File: src/rtl/mano_mem_seq_ctrl.sv
// rtl/mano_mem_seq_ctrl.sv - Mano sequence counter with memory read/write decode and req/ack handshake
module mano_mem_seq_ctrl #(
  parameter int SC_STATES = 16,
  parameter int TIMEOUT   = 64,
  parameter int TO_W      = 8
) (
  input  logic                 clk,
  input  logic                 rst,
  input  logic                 run,
  input  logic                 sc_clr,
  input  logic [7:0]           D,
  input  logic                 I,
  output logic [SC_STATES-1:0] T,
  output logic                 read,
  output logic                 write,
  output logic                 mem_req,
  output logic                 mem_we,
  input  logic                 mem_ack,
  output logic                 stall,
  output logic                 bus_err
);

  localparam int SC_W = $clog2(SC_STATES);
  localparam logic [SC_W-1:0] SC_LAST = SC_W'(SC_STATES - 1);
  localparam logic [TO_W-1:0] TO_LAST = TO_W'((TIMEOUT > 0) ? (TIMEOUT - 1) : 0);

  typedef enum logic [1:0] {IDLE, REQ, ERR} state_e;

  state_e          state_q, state_d;
  logic [SC_W-1:0] sc_q, sc_d;
  logic [TO_W-1:0] cnt_q, cnt_d;
  logic            mem_req_q, mem_req_d;
  logic            mem_we_q, mem_we_d;
  logic            bus_err_q, bus_err_d;

  logic            t1, t3, t4, t6;
  logic            rd_need, wr_need, need;
  logic [SC_W-1:0] sc_inc;
  logic            unused_d4;

  // D4 (BUN) never touches memory in its execute step.
  assign unused_d4 = D[4];

  assign t1 = (sc_q == SC_W'(1));
  assign t3 = (sc_q == SC_W'(3));
  assign t4 = (sc_q == SC_W'(4));
  assign t6 = (sc_q == SC_W'(6));

  assign rd_need = t1 | (~D[7] & I & t3) | ((D[0] | D[1] | D[2] | D[6]) & t4);
  assign wr_need = ((D[3] | D[5]) & t4) | (D[6] & t6);
  assign read    = rd_need & run;
  assign write   = wr_need & run & ~rd_need;
  assign need    = read | write;

  assign sc_inc  = (sc_q == SC_LAST) ? '0 : sc_q + SC_W'(1);

  assign T       = SC_STATES'(1) << sc_q;
  assign mem_req = mem_req_q;
  assign mem_we  = mem_we_q;
  assign bus_err = bus_err_q;
  assign stall   = (state_q == ERR) ? 1'b1 : (need & ~((state_q == REQ) & mem_ack));

  always_comb begin
    state_d   = state_q;
    sc_d      = sc_q;
    cnt_d     = cnt_q;
    mem_req_d = mem_req_q;
    mem_we_d  = mem_we_q;
    bus_err_d = bus_err_q;
    case (state_q)
      IDLE: begin
        if (sc_clr) begin
          sc_d = '0;
        end else if (need) begin
          state_d   = REQ;
          mem_req_d = 1'b1;
          mem_we_d  = write;
          cnt_d     = '0;
        end else if (run) begin
          sc_d = sc_inc;
        end
      end
      REQ: begin
        // The access step is consumed on ack regardless of run.
        if (sc_clr) begin
          sc_d      = '0;
          state_d   = IDLE;
          mem_req_d = 1'b0;
          mem_we_d  = 1'b0;
        end else if (mem_ack) begin
          sc_d      = sc_inc;
          state_d   = IDLE;
          mem_req_d = 1'b0;
          mem_we_d  = 1'b0;
        end else if ((TIMEOUT != 0) && (cnt_q == TO_LAST)) begin
          state_d   = ERR;
          bus_err_d = 1'b1;
          mem_req_d = 1'b0;
          mem_we_d  = 1'b0;
        end else begin
          cnt_d = cnt_q + TO_W'(1);
        end
      end
      ERR: begin
      end
      default: begin
        state_d = IDLE;
      end
    endcase
  end

  always_ff @(posedge clk) begin
    if (rst) begin
      state_q   <= IDLE;
      sc_q      <= '0;
      cnt_q     <= '0;
      mem_req_q <= 1'b0;
      mem_we_q  <= 1'b0;
      bus_err_q <= 1'b0;
    end else begin
      state_q   <= state_d;
      sc_q      <= sc_d;
      cnt_q     <= cnt_d;
      mem_req_q <= mem_req_d;
      mem_we_q  <= mem_we_d;
      bus_err_q <= bus_err_d;
    end
  end

endmodule

File: config.mk
export PLATFORM = asap7
export DESIGN_NAME = mano_mem_seq_ctrl
export DESIGN_NICKNAME = d
export VERILOG_FILES = /design/src/rtl/mano_mem_seq_ctrl.sv
export SDC_FILE = /design/constraint.sdc
export NUM_CORES = 1
export LEC_CHECK = 0
export BUFFER_PORTS_ARGS = -buffer_cell BUFx2_ASAP7_75t_R
export CAP_MARGIN = 20
export CORE_AREA = 1.2 1.2 8.5 7.9
export CORNER = TC
export DETAILED_ROUTE_END_ITERATION = 10
export DIE_AREA = 0 0 9.7 9.1
export PLACE_DENSITY = 0.59
export SYNTH_ARGS = -nofsm -noshare
export SYNTH_HDL_FRONTEND = slang
export SYNTH_SLANG_ARGS = --single-unit
File: constraint.sdc
# times in ps, capacitances in fF
create_clock -name clk -period 850 [get_ports clk]
set_input_delay 127.5 -clock clk [delete_from_list [all_inputs] [get_ports clk]]
set_output_delay 127.5 -clock clk [all_outputs]
set_load 5 [all_outputs]
==> metrics.yaml, run 1 <==
status:
  status: "completed"
floorplan:
  die_w_um: 9.70
  core-area_sq_um: 46.9
  floorplan.die_area_sq_um: 88.3
  io_pins: 36
  start_util: 0.388
  rows: 24
  die_h_um: 9.10
detailed_routing:
  detail-route-antenna-nets: 0
  wl_m3_um: 204
  viasPerCell: 6.85
  vias: 1664
  drtIter0Drc: 21
  wire_per_inst_um: 1.74
  drc: 0
  wirelength_um: 423
  drtPass1Iterations: 4
  wl_m4_um: 37
  wl_m2_um: 168
cts:
  cts_hold_buf: 0
  cts_root_buf: "BUFx2"
  htree_levels: 1
  cts_made_buffers: 3
  clk_pin_slew_ps: 32
  cts_tree: "done"
  clk_path_buf_depth: 2
  postCtsResizedCells: 0
  clock_latency_ps: 45
  clkSinkCount: 17
  cts_setup_buffers: 0
timing:
  tns_ps: 0
  fmax_ghz: 2.10
  maxSlewViolCount: 0
  setup_viol: 0
  finalHoldViolations: 0
  hold_slack_ps: 68.0
  fin_crit_ps: 477
  rsz0062_at_grt: "false"
  skew_ps: 4.43
  worst_slew_margin_rel: 0.597
  finalCritPeriodShare: 0.561
  worst_slew_pin_slew_ps: 129
yosys:
  synth_nets: 178
  synth_cells: 164
  ys_types: 31
  synthArstFlopShare: 0
  synth_area_leaders: "DFFHQNx1 27%, AND2x2 11%, AND3x1 8.2%, INVx1 6.7%, AO221x1 6.4%"
  synth_top_area_frac: 0.272
  ys_warn_count: 1
  synth_ff_type: "DFFHQNx1"
  synth_area_per_cell_sq_um: 0.111
  synth_top_cell_by_area: "DFFHQNx1"
  synth_seq_cells: 17
  synth_area_sq_um: 18.2
  seq_area_frac_synth: 0.272
grt:
  grt_max_degree: 21
  overflow: 0
  grt_pass1_wl_um: 682
  grt_pass1_vias: 1526
  track_usage: 0.0589
cells_and_area:
  drive_gt1_frac: 0.415
  fin_util: 0.461
  diodes: 0
  fin_nets: 210
  area_growth_pct: 18.9
worst_setup_path:
  arrival_ps: 349
  critPathMaxFanout: 12
  crit_type: "flop to output port"
  crit_required_ps: 723
  end_kind: "output port"
  cp-start-kind: "flop"
pwr:
  p_comb_frac: 0.194
  p_switching_mw: 0.0129
  internal_power_mw: 0.0328
  seqPwrFrac: 0.537
  p_total_mw: 0.0457
  p_clk_frac: 0.269
  vdd_drop_max_v: 0.000396
  p_leak_nw: 20.8
  sw_frac_of_total: 0.283
  powerDensity_mw_per_mm2: 2110
place:
  port_buffers: 34
  gp_congestion: 0.523
  dp_hpwl_um: 323
hold_path:
  hold_path_class: "flop to flop"
job:
  max-cap-violations: 0
-- Yosys cell counts, types with 2 or more instances --
cell type / instances
AND2x2: 22
AND3x1: 17
AND4x2: 3
AND5x1: 2
AO21x1: 8
AO221x1: 8
AO32x1: 8
AO32x2: 2
BUFx2: 4
BUFx6f: 3
DFFHQNx1: 17
INVx1: 28
NAND2x1: 2
NOR2x1: 8
OA21x2: 5
OR2x2: 4
OR3x1: 8
OR4x1: 2
-- path summary, 6_finish.rpt --
path | slack, ps | depth (start not counted) | endpoint | start
min reg2reg | 68 | 2 | mem_req$_SDFFE_PP0P_ | mem_req$_SDFFE_PP0P_
max | 373 | 7 | stall | sc_q[1]$_SDFFE_PP0P_
max reg2reg | 535 | 6 | sc_q[1]$_SDFFE_PP0P_ | sc_q[1]$_SDFFE_PP0P_
min | 68 | 2 | mem_req$_SDFFE_PP0P_ | mem_req$_SDFFE_PP0P_
-- per-stage QoR --
| stage | instance area (sq um) | setup WS (ps) | cells |
|---|---|---|---|
| final | 21.6 | 373 | 243 |
| after CTS | 21.6 | 375 | 243 |
| after detailed placement | 21.3 | 389 | 239 |
| after floorplan | 18.2 | 430 | 164 |
| after global routing | 21.6 | 361 | 243 |
| after global placement | 21.3 | 390 | 239 |
-- power by group through the flow --
stage / registers [mW] / logic, mW / clock network, mW
2_1_floorplan: 0.0252 / 0.00744 / 0
3_5_place_dp: 0.0256 / 0.00885 / 0
3_3_place_gp: 0.0256 / 0.00872 / 0
4_1_cts: 0.0246 / 0.00888 / 0.0128
6_report: 0.0246 / 0.00887 / 0.0123
5_1_grt: 0.0246 / 0.00933 / 0.0137
-- registers in the layout, summed over array words and instances, names as in the netlist --
register / cells
bus_err: 1
cnt_q: 8
mem_req: 1
mem_we: 1
sc_q: 4
state_q: 2
-- cell families (layout without fill, tap and decap cells) --
kind of cell | count (synthesis) | in the layout | synth area share
flops | 17 | 17 | 0.272
simple gates | 72 | 72 | 0.364
buf+inv | 36 | 67 | 0.111
compound gates | 39 | 39 | 0.252
-- cells in the final DEF (no fill, tap or decap), types with 3 or more instances in the layout --
cell type   n
OA21x2      5
DFFHQNx1   17
INVx1      28
AO221x1     8
BUFx2      38
AND4x2      3
OR3x1       8
AO32x1      8
AO21x1      8
AND3x1     17
AND2x2     22
OR2x2       4
NOR2x1      8
-- layer usage --
metal  GRT usage  part of all wire  up-vias
M1             -                 -      645
M2         0.123              0.40      867
M3         0.126              0.48      130
M4        0.0169             0.087       22
M5        0.0179             0.028        0
M6             0                 0        0
M7             0                 0        -
-- worst max-delay path, cell delays in order, from the launching register on --
cell and delay, ps:
DFFHQNx1 93, INVx1 33, AND2x2 31, AO32x2 47, OA21x2 30, OA21x2 17
OA22x2 25, BUFx2 27
-- layout make-up --
class / count / area, sq um
Multi-Input combinational cell: 111 / 11.2
Timing Repair Buffer: 34 / 2.48
Tap cell: 48 / 1.40
Fill cell: 284 / 25.3
Sequential cell: 17 / 4.96
Inverter: 29 / 1.30
Clock buffer: 4 / 0.292
No activity file was read; power rests on OpenSTA's default activity.
==> inputs of run 2 (changes only) <==
ABC_AREA = 1   (was not set)
CORE_AREA = 1.2 1.2 9.3 8.7   (was 1.2 1.2 8.5 7.9)
DIE_AREA = 0 0 10.5 9.9   (was 0 0 9.7 9.1)
PLACE_DENSITY = 0.58   (was 0.59)
clock period = 470 ps   (was 850 ps; I/O delays follow)
==> run 2 against run 1 <==
Non-clock buffer count unchanged. Sequential cell count did not move. Worst setup slack got worse by 320 ps. Clock skew hardly changed. Total power rose to 3.3 times the previous value. Synthesized area rose by 25%. Sequential power up 110%. Design area grew 23%. Core utilization down 0.63 points. Clock-buffer cell count unchanged. Critical path type unchanged. Critical endpoint unchanged.
==> metrics.yaml, run 2 <==
status:
  status: "completed"  # unchanged
job:
  max-cap-violations: 0  # unchanged
grt:
  overflow: 0  # unchanged
  grt_pass1_wl_um: 678  # was 682 um
  grt_max_degree: 14  # was 21
  track_usage: 0.0492  # was 0.0589
  grt_pass1_vias: 1561  # was 1526
cts:
  clkSinkCount: 17  # unchanged
  cts_tree: "done"  # unchanged
  clk_pin_slew_ps: 35  # was 32 ps
  cts_setup_buffers: 0  # unchanged
  cts_hold_buf: 0  # unchanged
  clock_latency_ps: 47  # was 45 ps
  postCtsResizedCells: 0  # unchanged
  clk_path_buf_depth: 2  # unchanged
  cts_root_buf: "BUFx2"  # unchanged
  htree_levels: 1  # unchanged
  cts_made_buffers: 3  # unchanged
floorplan:
  io_pins: 36  # unchanged
  rows: 27  # was 24
  start_util: 0.389  # was 0.388
  die_h_um: 9.90  # was 9.10 um
  floorplan.die_area_sq_um: 104  # was 88.3 sq um
  core-area_sq_um: 58.7  # was 46.9 sq um
  die_w_um: 10.5  # was 9.70 um
pwr:
  vdd_drop_max_v: 0.00187  # was 0.000396 V
  p_total_mw: 0.149  # was 0.0457 mW
  powerDensity_mw_per_mm2: 5570  # was 2110 mW/mm^2
  p_switching_mw: 0.0565  # was 0.0129 mW
  p_comb_frac: 0.371  # was 0.194
  sw_frac_of_total: 0.380  # was 0.283
  internal_power_mw: 0.0923  # was 0.0328 mW
  p_leak_nw: 23.7  # was 20.8 nW
  p_clk_frac: 0.290  # was 0.269
  seqPwrFrac: 0.340  # was 0.537
cells_and_area:
  fin_util: 0.455  # was 0.461
  diodes: 0  # unchanged
  layout_commonest_cell: "BUFx2"  # unchanged
  seqCellArea_sq_um: 4.96  # unchanged
  top_regs: "cnt_q: 8 flops, sc_q: 4 flops, state_q: 2 flops"  # unchanged
  multiInputGateArea_sq_um: 15.5  # was 11.2 sq um
  fillers: 333  # was 284
  largest_register_ffs: 8  # unchanged
  area_growth_pct: 16.9  # was 18.9%
  max_flop_register: "cnt_q"  # unchanged
  drive_gt1_frac: 0.304  # was 0.415
  fin_nets: 252  # was 210
  final_cell_mix: "37 x BUFx2, 33 x NOR2x1, 31 x NAND2x1"  # was 38 x BUFx2, 28 x INVx1, 22 x AND2x2
detailed_routing:
  vias: 1597  # was 1664
  wirelength_um: 395  # was 423 um
  drtPass1Iterations: 2  # was 4
  wire_per_inst_um: 1.36  # was 1.74 um
  viasPerCell: 5.49  # was 6.85
  drc: 0  # unchanged
  detail-route-antenna-nets: 0  # unchanged
  drtIter0Drc: 21  # unchanged
timing:
  tns_ps: 0  # unchanged
  hold_slack_ps: 51.2  # was 68.0 ps
  worst_slew_margin_rel: 0.661  # was 0.597
  maxSlewViolCount: 0  # unchanged
  fin_crit_ps: 414
  skew_ps: 4.42  # was 4.43 ps
  finalHoldViolations: 0  # unchanged
  finalCritPeriodShare: 0.880
  worst_slew_pin_slew_ps: 108  # was 129 ps
  fmax_ghz: 2.42
  setup_viol: 0  # unchanged
  rsz0062_at_grt: "false"  # unchanged
yosys:
  seq_area_frac_synth: 0.217  # was 0.272
  synth_area_per_cell_sq_um: 0.110  # was 0.111 sq um
  ys_top_cells_by_count: "33 x NOR2x1, 31 x NAND2x1, 27 x INVx1, 19 x AND3x1, 17 x DFFHQNx1"  # was 28 x INVx1, 22 x AND2x2, 17 x AND3x1, 17 x DFFHQNx1
  ys_types: 26  # was 31
  synth_seq_cells: 17  # unchanged
  synthArstFlopShare: 0  # unchanged
  synth_nets: 221  # was 178
  synth_top_cell_by_area: "DFFHQNx1"  # unchanged
  ys_warn_count: 1  # unchanged
  synth_top_area_frac: 0.217  # was 0.272
  yosysMostFrequentCell: "NOR2x1"  # was INVx1
  synth_cells: 207  # was 164
  synth_area_sq_um: 22.8  # was 18.2 sq um
  synth_ff_type: "DFFHQNx1"  # unchanged
  synth_area_leaders: "DFFHQNx1 22%, NOR2x1 13%, NAND2x1 12%, AND3x1 7.3%, AOI21x1 6.6%"  # was DFFHQNx1 27%, AND2x2 11%, AND3x1 8.2%, INVx1 6.7%, AO221x1 6.4%
place:
  dp_hpwl_um: 329  # was 323 um
  port_buffers: 34  # unchanged
  gp_congestion: 0.542  # was 0.523
hold_path:
  hp-start: "mem_req$_SDFFE_PP0P_"  # unchanged
  hold_path_class: "flop to flop"  # unchanged
worst_setup_path:
  cp-start-kind: "flop"  # unchanged
  startpoint: "sc_q[2]$_SDFFE_PP0P_"  # was sc_q[1]$_SDFFE_PP0P_
  r2r_start: "sc_q[3]$_SDFFE_PP0P_"  # was sc_q[1]$_SDFFE_PP0P_
  end_kind: "output port"  # unchanged
  arrival_ps: 343  # was 349 ps
  critPathMaxFanout: 9  # was 12
  crit_required_ps: 400  # was 723 ps
  crit_type: "flop to output port"  # unchanged
==> run 2: cell count changes in the layout (fill, tap and decap cells not counted), moves of 4 or more <==
cell     delta
NAND2x1    +29
NOR2x1     +25
AND2x2     -13
AOI21x1    +12
OAI21x1    +11
AO221x1     -8
AO32x1      -8
OR3x1       -8
NOR2x2      +5
INVx2       +4
XOR2x2      +4
==> run 2: path summary, 6_finish.rpt <==
| kind | endpoint | slack [ps] | cells after the start |
|---|---|---|---|
| hold reg to reg | mem_req$_SDFFE_PP0P_ | 51 | 1 |
| setup / recovery | stall | 56 | 7 |
| hold / removal | mem_req$_SDFFE_PP0P_ | 51 | 1 |
| setup reg to reg | cnt_q[0]$_SDFFE_PP0P_ | 132 | 8 |
==> run 2: cell type report <==
| type | instances | area share |
|---|---|---|
| clock buffer | 4 | 0.0246 |
| inverter | 32 | 0.0584 |
| multi-input combinational | 150 | 0.579 |
| sequential | 17 | 0.186 |
| tap | 54 | 0.0590 |
| timing repair buffer | 34 | 0.0928 |
==> run 2: cell families after synthesis <==
kind of cell / synth area share
AOI/OAI and AO/OA: 0.176
xor gates and xnor gates: 0.0281
buffers and inverters: 0.105
DFF: 0.217
and+or+nand+nor: 0.473
==> run 2: worst max-delay path: stages (launching register included) <==
cell	delay, ps
DFFHQNx1	98
NAND2x1	54
NOR2x2	23
AOI21x1	18
NAND2x1	24
OAI21x1	25
OAI22x1	18
BUFx2	32
==> run 2: layer usage <==
metal,share of wire,wire [um],track usage
M5,0.051,20,0.0169
M2,0.44,175,0.117
M6,0,0,0
M3,0.45,176,0.0889
M7,0,0,0
M4,0.058,23,0.0178
==> run 2: stage by stage <==
stage	cells	setup slack [ps]	instance area (sq um)
2_1_floorplan	207	157	22.8
3_3_place_gp	287	113	26.0
3_5_place_dp	287	113	26.0
4_1_cts	291	52.5	26.7
5_1_grt	291	36.4	26.7
6_report	291	56.5	26.7
==> run 2: power by group through the flow <==
stage,Combinational (mW),Clock (mW),Sequential [mW]
after floorplan,0.0505,0,0.0508
final,0.0552,0.0431,0.0505
after CTS,0.0558,0.0442,0.0506
after detailed placement,0.0557,0,0.0526
after global placement,0.0556,0,0.0525
after global routing,0.0584,0.0456,0.0508
==> inputs of run 3 (changes only) <==
CORE_AREA = 1.2 1.2 7.5 10.8   (was 1.2 1.2 9.3 8.7)
DIE_AREA = 0 0 8.7 12   (was 0 0 10.5 9.9)
PLACE_DENSITY = 0.57   (was 0.58)
clock period = 410 ps   (was 470 ps; I/O delays follow)
==> run 3 against run 2 <==
Register-to-register slack got worse by 38 ps. Core utilization increased by 0.60 points. Global-route usage increased by 0.27 points. Critical path type unchanged.
==> metrics.yaml, run 3 (synthesized netlist as in run 2, its figures left out) <==
worst_setup_path:
  arrival_ps: 318  # was 343 ps
  crit_type: "flop to output port"  # unchanged
  cpMostUsedCell: "NAND2x1"  # unchanged
  critPathMaxFanout: 5  # was 9
  crit_required_ps: 349  # was 400 ps
  end_kind: "output port"  # unchanged
  crit_path_cell_trace: "INVx2 -> NAND2x1 -> NOR2x2 -> AOI21x1 -> NAND2x1 -> OAI21x1 -> OAI22x1 -> BUFx2"  # was NAND2x1 -> NOR2x2 -> AOI21x1 -> NAND2x1 -> OAI21x1 -> OAI22x1 -> BUFx2
  cp.buffers_inverters: 2  # was 1
  path_delay_family: "simple AND/OR/NAND/NOR gates"  # unchanged
  cp-start-kind: "flop"  # unchanged
  slowest_stage: "DFFHQNx1"  # unchanged
  max_stage_delay_ps: 75  # was 98 ps
floorplan:
  floorplan.die_area_sq_um: 104  # about the same
  rows: 35  # was 27
  io_pins: 36  # unchanged
  core-area_sq_um: 58.7  # about the same
  die_h_um: 12  # was 9.90 um
  start_util: 0.389  # about the same
  die_w_um: 8.70  # was 10.5 um
timing:
  fin_crit_ps: 379
  fmax_ghz: 2.64
  worst_slew_pin_slew_ps: 81.5  # was 108 ps
  finalHoldViolations: 0  # unchanged
  setup_viol: 0  # unchanged
  maxSlewViolCount: 0  # unchanged
  rsz0062_at_grt: "false"  # unchanged
  finalCritPeriodShare: 0.925
  worst_slew_margin_rel: 0.745  # was 0.661
  skew_ps: 4.60  # was 4.42 ps
  tns_ps: 0  # unchanged
cts:
  cts_hold_buf: 0  # unchanged
  cts_made_buffers: 3  # unchanged
  cts_root_buf: "BUFx2"  # unchanged
  clkSinkCount: 17  # unchanged
  postCtsResizedCells: 0  # unchanged
  clk_path_buf_depth: 2  # unchanged
  htree_levels: 1  # unchanged
  clk_pin_slew_ps: 33  # was 35 ps
  cts_setup_buffers: 0  # unchanged
  clock_latency_ps: 47  # about the same
  cts_tree: "done"  # unchanged
job:
  max-cap-violations: 0  # unchanged
detailed_routing:
  wl_m3_um: 223  # was 176 um
  vias: 1592  # was 1597
  wl_m2_um: 154  # was 175 um
  drc: 0  # unchanged
  drtPass1Iterations: 2  # unchanged
  viasPerCell: 5.14  # was 5.49
  wirelength_um: 420  # was 395 um
  detail-route-antenna-nets: 0  # unchanged
  wl_m4_um: 30  # was 23 um
  drtIter0Drc: 13  # was 21
  dr.max_layer_used: "M5"  # unchanged
  wire_per_inst_um: 1.35  # was 1.36 um
cells_and_area:
  seqCellArea_sq_um: 4.96  # unchanged
  multiInputGateArea_sq_um: 15.5  # unchanged
  fin_nets: 255  # was 252
  layout_commonest_cell: "BUFx2"  # unchanged
  top_regs: "cnt_q: 8 flops, sc_q: 4 flops, state_q: 2 flops"  # unchanged
  fillers: 362  # was 333
  diodes: 0  # unchanged
  max_flop_register: "cnt_q"  # unchanged
  largest_register_ffs: 8  # unchanged
  stdcell_area_sq_um: 27.1  # was 26.7 sq um
  final_cell_mix: "38 x BUFx2, 33 x NOR2x1, 31 x NAND2x1"  # was 37 x BUFx2, 33 x NOR2x1, 31 x NAND2x1
  drive_gt1_frac: 0.313  # was 0.304
  area_growth_pct: 18.5  # was 16.9%
grt:
  overflow: 0  # unchanged
  grt_pass1_wl_um: 726  # was 678 um
  track_usage: 0.0519  # was 0.0492
  grt_max_degree: 14  # unchanged
  grt_pass1_vias: 1609  # was 1561
place:
  placedInstanceArea_sq_um: 26.8  # was 26.0 sq um
  dp_hpwl_um: 355  # was 329 um
  gp_congestion: 0.505  # was 0.542
  port_buffers: 34  # unchanged
status:
  status: "completed"  # unchanged
pwr:
  powerDensity_mw_per_mm2: 5470  # was 5570 mW/mm^2
  vdd_drop_max_v: 0.000984  # was 0.00187 V
  p_leak_nw: 23.7  # about the same
hold_path:
  hold_path_class: "primary input to flop"  # was flop to flop
## run 3: path summary, 6_finish.rpt
path,start,to,slack [ps],cells after the start
setup reg to reg,sc_q[1]$_SDFFE_PP0P_,cnt_q[0]$_SDFFE_PP0P_,95,8
hold / removal,rst,mem_we$_SDFFE_PP0P_,50,2
hold reg to reg,mem_req$_SDFFE_PP0P_,mem_req$_SDFFE_PP0P_,53,1
setup / recovery,sc_q[0]$_SDFFE_PP0P_,stall,31,8
## run 3: report_power, final
| part | leakage (nW) | switching [mW] | internal (mW) |
|---|---|---|---|
| Sequential | 3.75 | 0.00335 | 0.0530 |
| Combinational | 19.6 | 0.0437 | 0.0215 |
| Clock | 0.273 | 0.0163 | 0.00997 |
| Total | 23.7 | 0.0634 | 0.0845 |
## run 3: area by class of cell
type | count | share of cell area
repair buffers | 37 | 0.101
inverters | 32 | 0.0577
clock buffers | 4 | 0.0108
multi-input cells | 150 | 0.572
flip-flops and latches | 17 | 0.183
well taps | 70 | 0.0754
## run 3: routing by layer
| metal | GRT usage | vias up |
|---|---|---|
| M3 | 0.115 | 59 |
| M4 | 0.0155 | 13 |
| M7 | 0 | - |
| M2 | 0.103 | 809 |
| M1 | - | 711 |
| M6 | 0 | 0 |
| M5 | 0.0169 | 0 |
## run 3: stage by stage
step / std cells / hold WS [ps] / worst slack [ps] / power [mW] / utilization
after CTS: 310 / 48.2 / 28.0 / 0.150 / 0.461
after floorplan: 207 / 51.4 / 106 / 0.116 / -
after global routing: 310 / 49.9 / 16.7 / 0.154 / 0.461
final: 310 / 49.6 / 30.7 / 0.148 / 0.461
after global placement: 306 / 52.8 / 85.5 / 0.125 / 0.456
after detailed placement: 306 / 53.9 / 85.1 / 0.125 / 0.456
